===== config.mk =====
export PLATFORM = asap7
export DESIGN_NAME = mips32_hazard_ctrl_flat
export DESIGN_NICKNAME = d
export VERILOG_FILES = /design/src/rtl/mips32_pkg.sv /design/src/rtl/mips32_hazard_ctrl_if.sv /design/src/rtl/mips32_id_decode.sv /design/src/rtl/mips32_hazard_ctrl.sv /design/src/flat_wrapper.sv
export SDC_FILE = /design/constraint.sdc
export NUM_CORES = 1
export LEC_CHECK = 0
export BUFFER_PORTS_ARGS = -buffer_cell BUFx2_ASAP7_75t_R
export CORE_MARGIN = 2
export CORE_UTILIZATION = 58
export CORNER = BC
export CTS_CLUSTER_DIAMETER = 10
export DETAILED_ROUTE_END_ITERATION = 8
export PLACE_DENSITY = 0.87
export RECOVER_POWER = 100
export SYNTH_ARGS = -nofsm -noshare
export SYNTH_HDL_FRONTEND = slang
export SYNTH_HIERARCHICAL = 1
export SYNTH_MINIMUM_KEEP_SIZE = 0
export SYNTH_SLANG_ARGS = --single-unit

===== constraint.sdc =====
# times in ps, capacitances in fF
create_clock -name clk_1 -period 640 [get_ports clk_1]
set_input_delay 96 -clock clk_1 [delete_from_list [all_inputs] [get_ports clk_1]]
set_output_delay 96 -clock clk_1 [all_outputs]
set_load 1 [all_outputs]

===== src/rtl/mips32_pkg.sv =====
// Shared types for the MIPS32 hazard controller: opcodes, instruction field
// positions, interlock FSM states and the scoreboard entry layout.
package mips32_pkg;

    typedef enum logic [5:0] {
        OP_ADD   = 6'b000000,
        OP_SUB   = 6'b000001,
        OP_AND   = 6'b000010,
        OP_OR    = 6'b000011,
        OP_SLT   = 6'b000100,
        OP_MUL   = 6'b000101,
        OP_LW    = 6'b001000,
        OP_SW    = 6'b001001,
        OP_ADDI  = 6'b001010,
        OP_SUBI  = 6'b001011,
        OP_SLTI  = 6'b001100,
        OP_BNEQZ = 6'b001101,
        OP_BEQZ  = 6'b001110,
        OP_HLT   = 6'b111111
    } opcode_e;

    localparam int OPC_MSB = 31;
    localparam int OPC_LSB = 26;
    localparam int RS_MSB  = 25;
    localparam int RS_LSB  = 21;
    localparam int RT_MSB  = 20;
    localparam int RT_LSB  = 16;
    localparam int RD_MSB  = 15;
    localparam int RD_LSB  = 11;

    typedef enum logic [1:0] {
        RUN    = 2'd0,
        DRAIN  = 2'd1,
        HALTED = 2'd2
    } hz_state_e;

    typedef struct packed {
        logic       v;
        logic [4:0] r;
    } sb_entry_t;

endpackage


===== src/rtl/mips32_hazard_ctrl_if.sv =====
// ID-stage inputs and pipeline enable outputs exchanged between the datapath
// (master) and the hazard controller (slave).
interface mips32_hazard_ctrl_if #(
    parameter int STALL_CNT_W = 16
);
    logic                   id_valid;
    logic [31:0]            id_ir;
    logic                   ex_branch_taken;
    logic                   pc_we;
    logic                   ifid_we;
    logic                   ifid_flush;
    logic                   id_bubble;
    logic                   halted;
    logic [STALL_CNT_W-1:0] stall_cnt;

    modport master (
        output id_valid, id_ir, ex_branch_taken,
        input  pc_we, ifid_we, ifid_flush, id_bubble, halted, stall_cnt
    );

    modport slave (
        input  id_valid, id_ir, ex_branch_taken,
        output pc_we, ifid_we, ifid_flush, id_bubble, halted, stall_cnt
    );
endinterface


===== src/rtl/mips32_id_decode.sv =====
// Combinational decode of the ID-stage instruction into register usage:
// which sources are read, which destination is written, and HLT detection.
module mips32_id_decode
    import mips32_pkg::*;
(
    input  logic [31:0] i_ir,
    output logic        use_rs,
    output logic        use_rt,
    output logic        has_dest,
    output logic [4:0]  dest,
    output logic        is_hlt
);

    opcode_e    w_op;
    logic [4:0] w_rt;
    logic [4:0] w_rd;
    logic       w_unused_ir;

    assign w_op        = opcode_e'(i_ir[OPC_MSB:OPC_LSB]);
    assign w_rt        = i_ir[RT_MSB:RT_LSB];
    assign w_rd        = i_ir[RD_MSB:RD_LSB];
    assign w_unused_ir = ^i_ir[RD_LSB-1:0];

    always_comb begin
        use_rs   = 1'b0;
        use_rt   = 1'b0;
        has_dest = 1'b0;
        dest     = 5'd0;
        is_hlt   = 1'b0;
        case (w_op)
            OP_ADD, OP_SUB, OP_AND, OP_OR, OP_SLT, OP_MUL: begin
                use_rs   = 1'b1;
                use_rt   = 1'b1;
                has_dest = 1'b1;
                dest     = w_rd;
            end
            OP_ADDI, OP_SUBI, OP_SLTI, OP_LW: begin
                use_rs   = 1'b1;
                has_dest = 1'b1;
                dest     = w_rt;
            end
            OP_SW: begin
                use_rs = 1'b1;
                use_rt = 1'b1;
            end
            OP_BNEQZ, OP_BEQZ: begin
                use_rs = 1'b1;
            end
            OP_HLT: begin
                is_hlt = 1'b1;
            end
            // Unknown opcodes read and write nothing, so they never interlock.
            default: ;
        endcase
    end

endmodule


===== src/rtl/mips32_hazard_ctrl.sv =====
// Interlock controller: tracks destinations in EX/MEM/WB, stalls IF/ID on RAW
// hazards, flushes on taken branches and drains the pipe into a halt on HLT.
module mips32_hazard_ctrl
    import mips32_pkg::*;
#(
    parameter bit FWD_WB      = 1'b1,
    parameter int STALL_CNT_W = 16
) (
    input  logic                 clk_1,
    input  logic                 rst,
    mips32_hazard_ctrl_if.slave  bus
);

    sb_entry_t              r_sb_ex;
    sb_entry_t              r_sb_mem;
    sb_entry_t              r_sb_wb;
    hz_state_e              r_state;
    hz_state_e              w_state_nxt;
    logic [STALL_CNT_W-1:0] r_stall_cnt;

    logic       w_use_rs;
    logic       w_use_rt;
    logic       w_has_dest;
    logic [4:0] w_dest;
    logic       w_is_hlt;
    logic [4:0] w_rs;
    logic [4:0] w_rt;
    logic       w_hazard;
    logic       w_pc_we;
    logic       w_ifid_we;
    logic       w_ifid_flush;
    logic       w_id_bubble;
    logic       w_halted;
    logic       w_stall_inc;
    logic       w_sb_empty;
    sb_entry_t  w_sb_ex_nxt;

    mips32_id_decode u_decode (
        .i_ir     (bus.id_ir),
        .use_rs   (w_use_rs),
        .use_rt   (w_use_rt),
        .has_dest (w_has_dest),
        .dest     (w_dest),
        .is_hlt   (w_is_hlt)
    );

    assign w_rs = bus.id_ir[RS_MSB:RS_LSB];
    assign w_rt = bus.id_ir[RT_MSB:RT_LSB];

    // With a write-before-read register file the WB producer is already visible.
    function automatic logic src_hit(
        input logic [4:0] r,
        input sb_entry_t  ex,
        input sb_entry_t  mem,
        input sb_entry_t  wb
    );
        return (r != 5'd0) &&
               ((ex.v  && (ex.r  == r)) ||
                (mem.v && (mem.r == r)) ||
                (!FWD_WB && wb.v && (wb.r == r)));
    endfunction

    assign w_hazard = bus.id_valid &
                      ((w_use_rs & src_hit(w_rs, r_sb_ex, r_sb_mem, r_sb_wb)) |
                       (w_use_rt & src_hit(w_rt, r_sb_ex, r_sb_mem, r_sb_wb)));

    assign w_sb_empty = ~(r_sb_ex.v | r_sb_mem.v | r_sb_wb.v);

    always_comb begin
        w_state_nxt  = r_state;
        w_pc_we      = 1'b1;
        w_ifid_we    = 1'b1;
        w_ifid_flush = 1'b0;
        w_id_bubble  = 1'b0;
        w_halted     = 1'b0;
        w_stall_inc  = 1'b0;
        case (r_state)
            RUN: begin
                if (bus.ex_branch_taken) begin
                    // Wrong-path instruction in ID is squashed, HLT included.
                    w_ifid_flush = 1'b1;
                    w_id_bubble  = 1'b1;
                end else if (w_hazard) begin
                    w_pc_we     = 1'b0;
                    w_ifid_we   = 1'b0;
                    w_id_bubble = 1'b1;
                    w_stall_inc = 1'b1;
                end else if (bus.id_valid && w_is_hlt) begin
                    w_state_nxt = DRAIN;
                end
            end
            DRAIN: begin
                w_pc_we     = 1'b0;
                w_ifid_we   = 1'b0;
                w_id_bubble = 1'b1;
                if (w_sb_empty) begin
                    w_state_nxt = HALTED;
                end
            end
            HALTED: begin
                w_pc_we     = 1'b0;
                w_ifid_we   = 1'b0;
                w_id_bubble = 1'b1;
                w_halted    = 1'b1;
            end
            default: begin
                w_state_nxt = RUN;
            end
        endcase
    end

    // R0 is never recorded, so a write to it can never create an interlock.
    always_comb begin
        w_sb_ex_nxt.v = bus.id_valid & ~w_id_bubble & w_has_dest & (w_dest != 5'd0);
        w_sb_ex_nxt.r = w_dest;
    end

    always_ff @(posedge clk_1 or negedge rst) begin
        if (!rst) begin
            r_sb_ex     <= '0;
            r_sb_mem    <= '0;
            r_sb_wb     <= '0;
            r_state     <= RUN;
            r_stall_cnt <= '0;
        end else begin
            r_sb_ex  <= w_sb_ex_nxt;
            r_sb_mem <= r_sb_ex;
            r_sb_wb  <= r_sb_mem;
            r_state  <= w_state_nxt;
            if (w_stall_inc && (r_stall_cnt != {STALL_CNT_W{1'b1}})) begin
                r_stall_cnt <= r_stall_cnt + 1'b1;
            end
        end
    end

    assign bus.pc_we      = w_pc_we;
    assign bus.ifid_we    = w_ifid_we;
    assign bus.ifid_flush = w_ifid_flush;
    assign bus.id_bubble  = w_id_bubble;
    assign bus.halted     = w_halted;
    assign bus.stall_cnt  = r_stall_cnt;

endmodule


===== src/flat_wrapper.sv =====
// flat-port wrapper written by rule: the top's interface ports become plain ports
module mips32_hazard_ctrl_flat import mips32_pkg::*;
#(
    parameter bit FWD_WB      = 1'b1,
    parameter int STALL_CNT_W = 16
)
  (clk_1, rst, bus_id_valid, bus_id_ir, bus_ex_branch_taken, bus_pc_we, bus_ifid_we, bus_ifid_flush, bus_id_bubble, bus_halted, bus_stall_cnt);
  mips32_hazard_ctrl_if #(.STALL_CNT_W(STALL_CNT_W)) bus_i ();
  input  logic clk_1;
  input  logic rst;
  input wire logic [$bits(bus_i.id_valid)-1:0] bus_id_valid;
  input wire logic [$bits(bus_i.id_ir)-1:0] bus_id_ir;
  input wire logic [$bits(bus_i.ex_branch_taken)-1:0] bus_ex_branch_taken;
  output wire logic [$bits(bus_i.pc_we)-1:0] bus_pc_we;
  output wire logic [$bits(bus_i.ifid_we)-1:0] bus_ifid_we;
  output wire logic [$bits(bus_i.ifid_flush)-1:0] bus_ifid_flush;
  output wire logic [$bits(bus_i.id_bubble)-1:0] bus_id_bubble;
  output wire logic [$bits(bus_i.halted)-1:0] bus_halted;
  output wire logic [$bits(bus_i.stall_cnt)-1:0] bus_stall_cnt;
  assign bus_i.id_valid = bus_id_valid;
  assign bus_i.id_ir = bus_id_ir;
  assign bus_i.ex_branch_taken = bus_ex_branch_taken;
  assign bus_pc_we = bus_i.pc_we;
  assign bus_ifid_we = bus_i.ifid_we;
  assign bus_ifid_flush = bus_i.ifid_flush;
  assign bus_id_bubble = bus_i.id_bubble;
  assign bus_halted = bus_i.halted;
  assign bus_stall_cnt = bus_i.stall_cnt;
  mips32_hazard_ctrl #(.FWD_WB(FWD_WB), .STALL_CNT_W(STALL_CNT_W)) u_core (.clk_1(clk_1), .rst(rst), .bus(bus_i));
endmodule

==> results of run 1 <==
## worst max-delay path, delay by kind of cell
kind                      cells  cell delay, ps
buffers and inverters         2              28
and+or+nand+nor               2              45
AOI/OAI and AO/OA             3              75
xor gates and xnor gates      1              25
## stage by stage
stage               setup slack [ps]   util  instance area [µm²]  hold WS, ps
floorplan                        313      -                 28.7         37.9
global route                     271  0.763                 33.6         42.3
finish                           274  0.763                 33.6         41.6
CTS                              274  0.766                 33.8         41.5
detailed placement               274  0.749                 33.0         41.4
global placement                 274  0.749                 33.0         40.1
## logic make-up (layout without fill, tap and decap cells)
family,count (synthesis),after routing
AND/OR/NAND/NOR,53,53
other,1,31
flip-flops,31,31
buffers and inverters,35,86
XOR/XNOR,24,24
AO/OA/AOI/OAI,38,38
## sequential cells by signal, indices dropped and copies added, names as in the netlist
register,flops
u_core/r_sb_ex,6
u_core/r_sb_wb,1
u_core/r_state,2
u_core/bus.stall_cnt,16
u_core/r_sb_mem,6
## layer usage
| metal | global-route usage | vias up | part of all wire |
|---|---|---|---|
| M1 | - | 743 | - |
| M2 | 0.120 | 1074 | 0.36 |
| M3 | 0.0972 | 136 | 0.45 |
| M4 | 0.0262 | 26 | 0.12 |
| M5 | 0.0252 | 0 | 0.058 |
| M6 | 0 | 0 | 0 |
| M7 | 0 | - | 0 |
## how the worst min path moves through the flow
| stage | slack [ps] | end | startpoint | cells after the start |
|---|---|---|---|---|
| global route | 42 | u_core/r_sb_mem[1]$_DFF_PN0_ | u_core/r_sb_ex[1]$_DFF_PN0_ | 1 |
| floorplan | 38 | u_core/r_sb_wb[5]$_DFF_PN0_ | u_core/r_sb_mem[5]$_DFF_PN0_ | 1 |
| global placement | 40 | u_core/r_sb_wb[5]$_DFF_PN0_ | u_core/r_sb_mem[5]$_DFF_PN0_ | 1 |
| detailed placement | 41 | u_core/r_sb_wb[5]$_DFF_PN0_ | u_core/r_sb_mem[5]$_DFF_PN0_ | 1 |
| finish | 42 | u_core/r_sb_wb[5]$_DFF_PN0_ | u_core/r_sb_mem[5]$_DFF_PN0_ | 1 |
| CTS | 41 | u_core/r_sb_wb[5]$_DFF_PN0_ | u_core/r_sb_mem[5]$_DFF_PN0_ | 1 |
## cell type report
type	count	share of cell area
flip-flops and latches	31	0.350
well taps	48	0.0416
clock buffers	8	0.0221
inverters	33	0.0429
multi-input cells	115	0.406
repair buffers	45	0.0976
tie cells	31	0.0403
## power groups by stage
stage / Clock (mW) / Sequential [mW] / Combinational [mW]
3_3_place_gp: 0 / 0.0531 / 0.0205
6_report: 0.0494 / 0.0515 / 0.0207
2_1_floorplan: 0 / 0.0529 / 0.0126
3_5_place_dp: 0 / 0.0532 / 0.0207
5_1_grt: 0.0513 / 0.0516 / 0.0217
4_1_cts: 0.0497 / 0.0515 / 0.0207
## layout by cell type, fill, tap and decap left out
master       instances
DFFASRHQNx1         31
OA211x2              4
OR4x1                7
AND4x2               1
OR2x2                3
OR3x1                4
AND3x1               6
OR5x1                1
AO21x1               6
BUFx12               1
AOI21x1              7
OA21x2               5
AND3x2               2
AO32x1               5
AOI211x1             2
AO22x1               3
XOR2x2               8
INVx1               33
NAND3x1              1
OR5x2                1
OAI22x1              2
NOR2x1               9
AND2x2               5
NAND2x1              5
AND4x1               3
BUFx2               52
OR3x4                1
AND5x1               1
XNOR2x2             10
OAI21x1              1
TIEHIx1             31
NOR3x1               2
OA33x2               1
OR3x2                1
AOI22x1              2
XNOR2x1              6
==> run metrics, run 1 <==
status=finished clean; Initial Utilization=0.620; post-layout min period=366 ps; worst-case clock buffer depth=2; wl on M2=195 µm; Worst-path clk slew=21 ps; Post-CTS Resized=0; Crit Path Max Fanout=6; Filler Cell Count=235; CTS tree=done; worst skew pair latency=37 ps; largest net degree at the start of global routing=32; reg-to-reg endpoint=u_core/bus.stall_cnt[7]$_DFFE_PN0P_; CP startpoint kind=input pin; FP Rows=24; DP HPWL=444 µm; leak pwr=18.3 nW; post-synth top area share=0.430; Relative slew margins=0.675; slowest stage delay, CP=32 ps; die width=10.9 µm; Critical Path RT=544 ps; Synth Area per Inst=0.150 µm²; CP Class=in2out; post-CTS setup buffers=0; Compound-Gate Fraction of Synth Area=0.165; DR WL M3=243 µm; endpoints failing setup=0; Max Cap Viol=0; post-synthesis register bit count=31; Vias/cell=6.36; share of cells above drive strength 1=0.361; Final ANT Viol Nets=0; synth cell count leaders=INVx1, DFFASRHQNx1, XNOR2x2; drt first pass iters=4; Die Area=118 µm²; Max Clock Skew=3.36 ps; routed len/inst=1.72 µm; slowest CP cell=AO22x1; cell-internal power=85.6 µW; M4 Routed Length=65 µm; Post-Syn Area=27.4 µm²; Setup TNS=0 ps; post-synthesis xor/xnor area fraction=0.144; first-pass GRT wire length=862 µm; core area=44.1 µm²; Final Wtd Congestion=0.534; final hold vios=0; hold_buf cts=0; clock sink count=31; simple-gate share of the synthesized area=0.195; Final Power=122 µW; Initial DRC Count=57; Slew @ Worst Pin=104 ps; placed insts=303; pwr/cell area=3620 nW/µm²; io pins=57; Critical Path Source=bus_id_ir[24]; Worst R2R Path Depth=6; post-synth cell types=38; Area Growth Syn to Fin=22.9%; post-synthesis adder-cell area fraction=0; DRT Wirelength=536 µm; Gate Count Post-Synth=182; fmax=2.73 GHz; total track usage=0.0547; WP data arrival=270 ps; Multi-input gate area=13.6 µm²; Final Max Slew Viols=0; count of input and output buffers=45; Synth area leaders=DFFASRHQNx1, XNOR2x2, INVx1, XOR2x2, XNOR2x1; Post-Layout Cell Count=311; Synth Flop Type=DFFASRHQNx1; RSZ-0062 raised after global routing=false; top-count cell post-synth=INVx1; Seq/Total Area, Yosys=0.430; vias=1979; Storage cell area=11.8 µm²; CTS root buf=BUFx2; Comb power frac=0.170; Min-Delay Path Class=reg2reg; Psw=36.1 µW; Final #Nets=298; Sequential Power Share=0.423; DR DRC count=0; total grt overflow=0; Inserted Clock Buffers=5; asr flop ratio synth=1.00; switching share of total power=0.296; clock share of power=0.406; largest family of logic cells by synthesized area=simple AND/OR/NAND/NOR gates; critical-path cell list=BUFx2 -> XOR2x2 -> AND5x1 -> AO22x1 -> AO22x1 -> AO21x1 -> AND2x2 -> BUFx2; number of global-route vias before repair=1773; Synth area leader=DFFASRHQNx1; reg2reg setup slack=357 ps; YS warnings=34; CP Capture Type=output pin; worst vdd ir=1.05 mV; critical path endpoint=bus_id_bubble; H-tree depth=2; Antenna Cells=0; r2r startpoint=u_core/bus.stall_cnt[0]$_DFFE_PN0P_; Die Height=10.9 µm; period utilisation layout=0.573
(Power assumes the default switching activity.)
==> inputs of run 2 (changes only) <==
Settings changed: CORE_UTILIZATION 58 to 54, PLACE_DENSITY 0.87 to 0.82.
Clock period 640 ps to 349 ps, I/O delays scaled along.
==> run 2 against run 1 <==
Effect of this change:
- non-clock buffer count did not move
- first-iteration DRC count increased by 3.5%
- largest power group unchanged
- final cell count increased by 0.64%
- critical path type is now reg2out
- die area up 4.7%
- sequential cell count unchanged
- clock-buffer cell count stayed put
- sequential power rose by 83%
- combinational power rose by 84%
- register-to-register slack lost 290 ps
- clock skew decreased by 0.34 ps
==> run metrics, run 2 (synthesis results as in run 1) <==
status=finished clean; total track usage=0.0537; RSZ-0062 raised after global routing=false; count of input and output buffers=45; worst skew pair latency=37 ps; total grt overflow=0; final hold vios=0; Place WS=71.1 ps; Final Max Slew Viols=0; core area=47.4 µm²; Slew @ Worst Pin=106 ps; largest net degree at the start of global routing=32; CP startpoint kind=register; Antenna Cells=0; vias=1907; DR DRC count=0; Die Area=124 µm²; Area Growth Syn to Fin=23.5%; Max Clock Skew=3.03 ps; leak pwr=18.4 nW; Finished Core Util=0.713; CP Class=reg2out; io pins=57; share of cells above drive strength 1=0.361; Worst-path clk slew=21 ps; max reg flops=16; FP Rows=25; Post-CTS Resized=0; Final Wtd Congestion=0.534; Relative slew margins=0.669; H-tree depth=2; number of global-route vias before repair=1842; clock sink count=31; endpoints failing setup=0; CTS tree=done; fmax=3.33 GHz; CP Capture Type=output pin; DRT Wirelength=513 µm; Max Cap Viol=0; Initial DRC Count=59; most common cell after layout, fill and taps aside=BUFx2; commonest cells after routing, fill and taps aside=BUFx2, INVx1, DFFASRHQNx1, TIEHIx1, XNOR2x2; Hold WS=26.1 ps; post-CTS setup buffers=0; die width=11.1 µm; placed insts=305; hold_buf cts=0; period utilisation layout=0.861; WP data arrival=248 ps; Inserted Clock Buffers=5; pwr/cell area=6660 nW/µm²; worst setup margin=48.4 ps; post-layout min period=301 ps; Setup TNS=0 ps; first-pass GRT wire length=851 µm; routed len/inst=1.64 µm; DP HPWL=437 µm; Min-Delay Path Class=in2async; Initial Utilization=0.577; drt first pass iters=3; Post-Layout Cell Count=313; Vias/cell=6.09; Final #Nets=298; Crit Path Max Fanout=6; Critical Path RT=297 ps; Final ANT Viol Nets=0; Die Height=11.1 µm; worst-case clock buffer depth=2; CTS root buf=BUFx2; worst vdd ir=1.91 mV
-- run 2: power breakdown --
part / switching [mW] / internal (mW) / total (mW)
Clock: 0.0440 / 0.0485 / 0.0925
Combinational: 0.0187 / 0.0193 / 0.0381
Sequential: 0.00248 / 0.0919 / 0.0944
Total: 0.0652 / 0.160 / 0.225
-- run 2: layout make-up --
cell class                 count  area [µm²]
tap                           50        1.46
tie                           31        1.36
fill                         259        13.6
clock buffer                   8       0.787
inverter                      33        1.44
sequential                    31        11.8
timing repair buffer          45        3.28
multi-input combinational    115        13.7
-- run 2: per-stage QoR --
| stage | total power [mW] | instance area, µm² |
|---|---|---|
| 2_1_floorplan | 0.120 | 28.7 |
| 3_3_place_gp | 0.135 | 33.1 |
| 3_5_place_dp | 0.135 | 33.1 |
| 4_1_cts | 0.226 | 33.9 |
| 5_1_grt | 0.232 | 33.8 |
| 6_report | 0.225 | 33.8 |
-- run 2: worst max-delay path: stages, from the launching register on --
cell         delay (ps)
DFFASRHQNx1          55
XNOR2x2              30
OR4x1                29
OAI22x1              12
AO22x1               34
AO21x1               22
AND2x2               15
BUFx2                13
-- run 2: metal layers --
layer | vias up | wire, µm | track usage
M1 | 745 | - | -
M2 | 1017 | 183 | 0.108
M3 | 114 | 243 | 0.103
M4 | 31 | 55 | 0.0259
M5 | 0 | 30 | 0.0260
M6 | 0 | 0 | 0
M7 | - | 0 | 0
-- run 2: final timing paths --
path | cells past startpoint | from | slack, ps | to
max | 7 | u_core/r_sb_ex[3]$_DFF_PN0_ | 48 | bus_id_bubble
min | 1 | rst | 26 | u_core/r_sb_ex[3]$_DFF_PN0_
max reg2reg | 6 | u_core/bus.stall_cnt[0]$_DFFE_PN0P_ | 63 | u_core/bus.stall_cnt[7]$_DFFE_PN0P_
min reg2reg | 1 | u_core/r_sb_mem[5]$_DFF_PN0_ | 41 | u_core/r_sb_wb[5]$_DFF_PN0_
max in group asynchronous | 1 | rst | 297 | u_core/bus.stall_cnt[13]$_DFFE_PN0P_
min in group clk_1 | 3 | bus_id_valid | 29 | u_core/r_sb_ex[5]$_DFF_PN0_
==> inputs of run 3 (changes only) <==
Settings changed: ABC_AREA set to 1, CORE_UTILIZATION 54 to 39, PLACE_DENSITY 0.82 to not set.
Clock period 349 ps to 360 ps, I/O delays scaled along.
==> run 3 against run 2 <==
Effect of this change:
- power rose by 12%
- final area rose by 28%
- die area rose by 51%
- hold slack improved by 1.7 ps
- largest cell class unchanged
- core utilization fell by 24 points
- via count rose by 19%
- largest power group is now the clock network
==> run metrics, run 3 <==
status=finished clean; critical-path cell list=NOR3x1 -> NAND3x2 -> NOR2x1 -> NAND3x2 -> NOR2x1 -> NAND3x2 -> NAND2x1 -> BUFx2 -> NOR2x1 -> NOR2x2; Max Cap Viol=0; Filler Cell Count=536; YS warnings=34; DR WL M3=294 µm; slowest stage delay, CP=59 ps; Synth Flop Type=DFFASRHQNx1; Area Growth Syn to Fin=18.9%; core area=90.8 µm²; reg2reg setup slack=56 ps; FP Rows=35; DP HPWL=535 µm; worst-case clock buffer depth=2; RSZ-0062 raised after global routing=false; CTS tree=done; pwr/cell area=5820 nW/µm²; Worst-path clk slew=23 ps; fmax=3.29 GHz; Slew @ Worst Pin=106 ps; Seq/Total Area, Yosys=0.322; Antenna Cells=0; wl on M2=270 µm; Synth area leader=DFFASRHQNx1; Initial DRC Count=54; CP Class=reg2reg; Finished Core Util=0.477; CP top delay family=simple AND/OR/NAND/NOR gates; Initial Utilization=0.401; io pins=57; worst setup margin=56.0 ps; Final Max Slew Viols=0; WP data arrival=338 ps; post-synthesis adder-cell area fraction=0; Compound-Gate Fraction of Synth Area=0.114; Post-CTS Resized=0; top-count cell post-synth=INVx1; CTS root buf=BUFx2; Die Height=13.7 µm; CP startpoint kind=register; Min-Delay Path Class=in2async; most common cell after layout, fill and taps aside=BUFx2; period utilisation layout=0.845; largest family of logic cells by synthesized area=simple AND/OR/NAND/NOR gates; drt first pass iters=3; simple-gate share of the synthesized area=0.392; H-tree depth=2; final hold vios=0; routed len/inst=1.57 µm; leak pwr=24.1 nW; Multi-input gate area=21.7 µm²; vias=2269; DRT Wirelength=641 µm; Final ANT Viol Nets=0; post-synth cell types=30; first-pass GRT wire length=1070 µm; post-CTS setup buffers=0; post-layout min period=304 ps; Critical Path RT=394 ps; Final Power=252 µW; Gate Count Post-Synth=256; total grt overflow=0; Die Area=187 µm²; worst skew pair latency=37 ps; die width=13.7 µm; total track usage=0.0445; Storage cell area=11.8 µm²; commonest cells after routing, fill and taps aside=BUFx2, INVx1, NOR2x1, DFFASRHQNx1, TIEHIx1; number of global-route vias before repair=2261; count of input and output buffers=45; Final #Nets=373; Final Wtd Congestion=0.523; Synth area leaders=DFFASRHQNx1, NAND2x2, NOR2x1, XOR2x2, NOR2x2; Place WS=65.6 ps; clock sink count=31; Setup TNS=0 ps; post-synthesis xor/xnor area fraction=0.101; CP Capture Type=register; synth cell count leaders=INVx1, DFFASRHQNx1, NOR2x1; endpoints failing setup=0; hold_buf cts=0; slowest CP cell=DFFASRHQNx1; post-synth top area share=0.322; Max Clock Skew=3.28 ps; Post-Syn Area=36.5 µm²; largest net degree at the start of global routing=32; Vias/cell=5.56; M4 Routed Length=41 µm; Inserted Clock Buffers=5; DR DRC count=0; max reg flops=16; worst vdd ir=1.86 mV; asr flop ratio synth=1.00; Crit Path Max Fanout=12; WP buf/inv=1; Relative slew margins=0.670; Synth Area per Inst=0.142 µm²; post-synthesis register bit count=31; share of cells above drive strength 1=0.376
==> run 3: path summary, 6_finish.rpt <==
path | start | depth (start not counted) | end
setup / recovery | u_core/bus.stall_cnt[0]$_DFFE_PN0P_ | 10 | u_core/bus.stall_cnt[10]$_DFFE_PN0P_
hold / removal | rst | 1 | u_core/bus.stall_cnt[8]$_DFFE_PN0P_
setup reg to reg | u_core/bus.stall_cnt[0]$_DFFE_PN0P_ | 10 | u_core/bus.stall_cnt[10]$_DFFE_PN0P_
hold reg to reg | u_core/bus.stall_cnt[15]$_DFFE_PN0P_ | 1 | u_core/bus.stall_cnt[15]$_DFFE_PN0P_
max in group asynchronous | rst | 1 | u_core/r_sb_mem[4]$_DFF_PN0_
min in group clk_1 | bus_id_ir[11] | 3 | u_core/r_sb_ex[0]$_DFF_PN0_
==> run 3: area by class of cell <==
type | instances | share of cell area
multi-input cells | 178 | 0.501
flip-flops and latches | 31 | 0.271
repair buffers | 48 | 0.0808
well taps | 70 | 0.0471
inverters | 42 | 0.0441
tie cells | 31 | 0.0313
clock buffers | 8 | 0.0246
==> run 3: stage by stage <==
step | hold slack, ps | cell area (µm²) | cells
6_report | 27.8 | 43.3 | 408
5_1_grt | 25.4 | 43.3 | 408
4_1_cts | 27.2 | 43.9 | 408
3_5_place_dp | 37.4 | 42.8 | 400
3_3_place_gp | 37.3 | 42.8 | 400
2_1_floorplan | 35.9 | 37.8 | 286
==> run 3: power breakdown <==
| group | internal, mW | total, mW | leakage (nW) | switching [mW] |
|---|---|---|---|---|
| combinational | 0.0219 | 0.0495 | 20.0 | 0.0275 |
| clock | 0.0747 | 0.121 | 0.902 | 0.0467 |
| sequential | 0.0782 | 0.0813 | 3.18 | 0.00313 |
==> run 3: logic make-up after synthesis <==
kind of cell           after synthesis
AND/OR/NAND/NOR                    119
XOR/XNOR                            23
other                                1
AO/OA/AOI/OAI                       36
buffers and inverters               46
flip-flops                          31
==> run 3: worst register-to-register path, stage delays in order (launching register included) <==
cell	delay [ps]
DFFASRHQNx1	59
NOR3x1	36
NAND3x2	18
NOR2x1	22
NAND3x2	19
NOR2x1	26
NAND3x2	18
NAND2x1	21
BUFx2	47
NOR2x1	25
NOR2x2	9
==> run 3: layer usage <==
metal,vias to the layer above,share of wire,global-route usage
M7,-,0,0
M6,0,0,0
M3,70,0.46,0.0826
M4,26,0.064,0.0177
M1,924,-,-
M2,1249,0.42,0.101
M5,0,0.053,0.0179
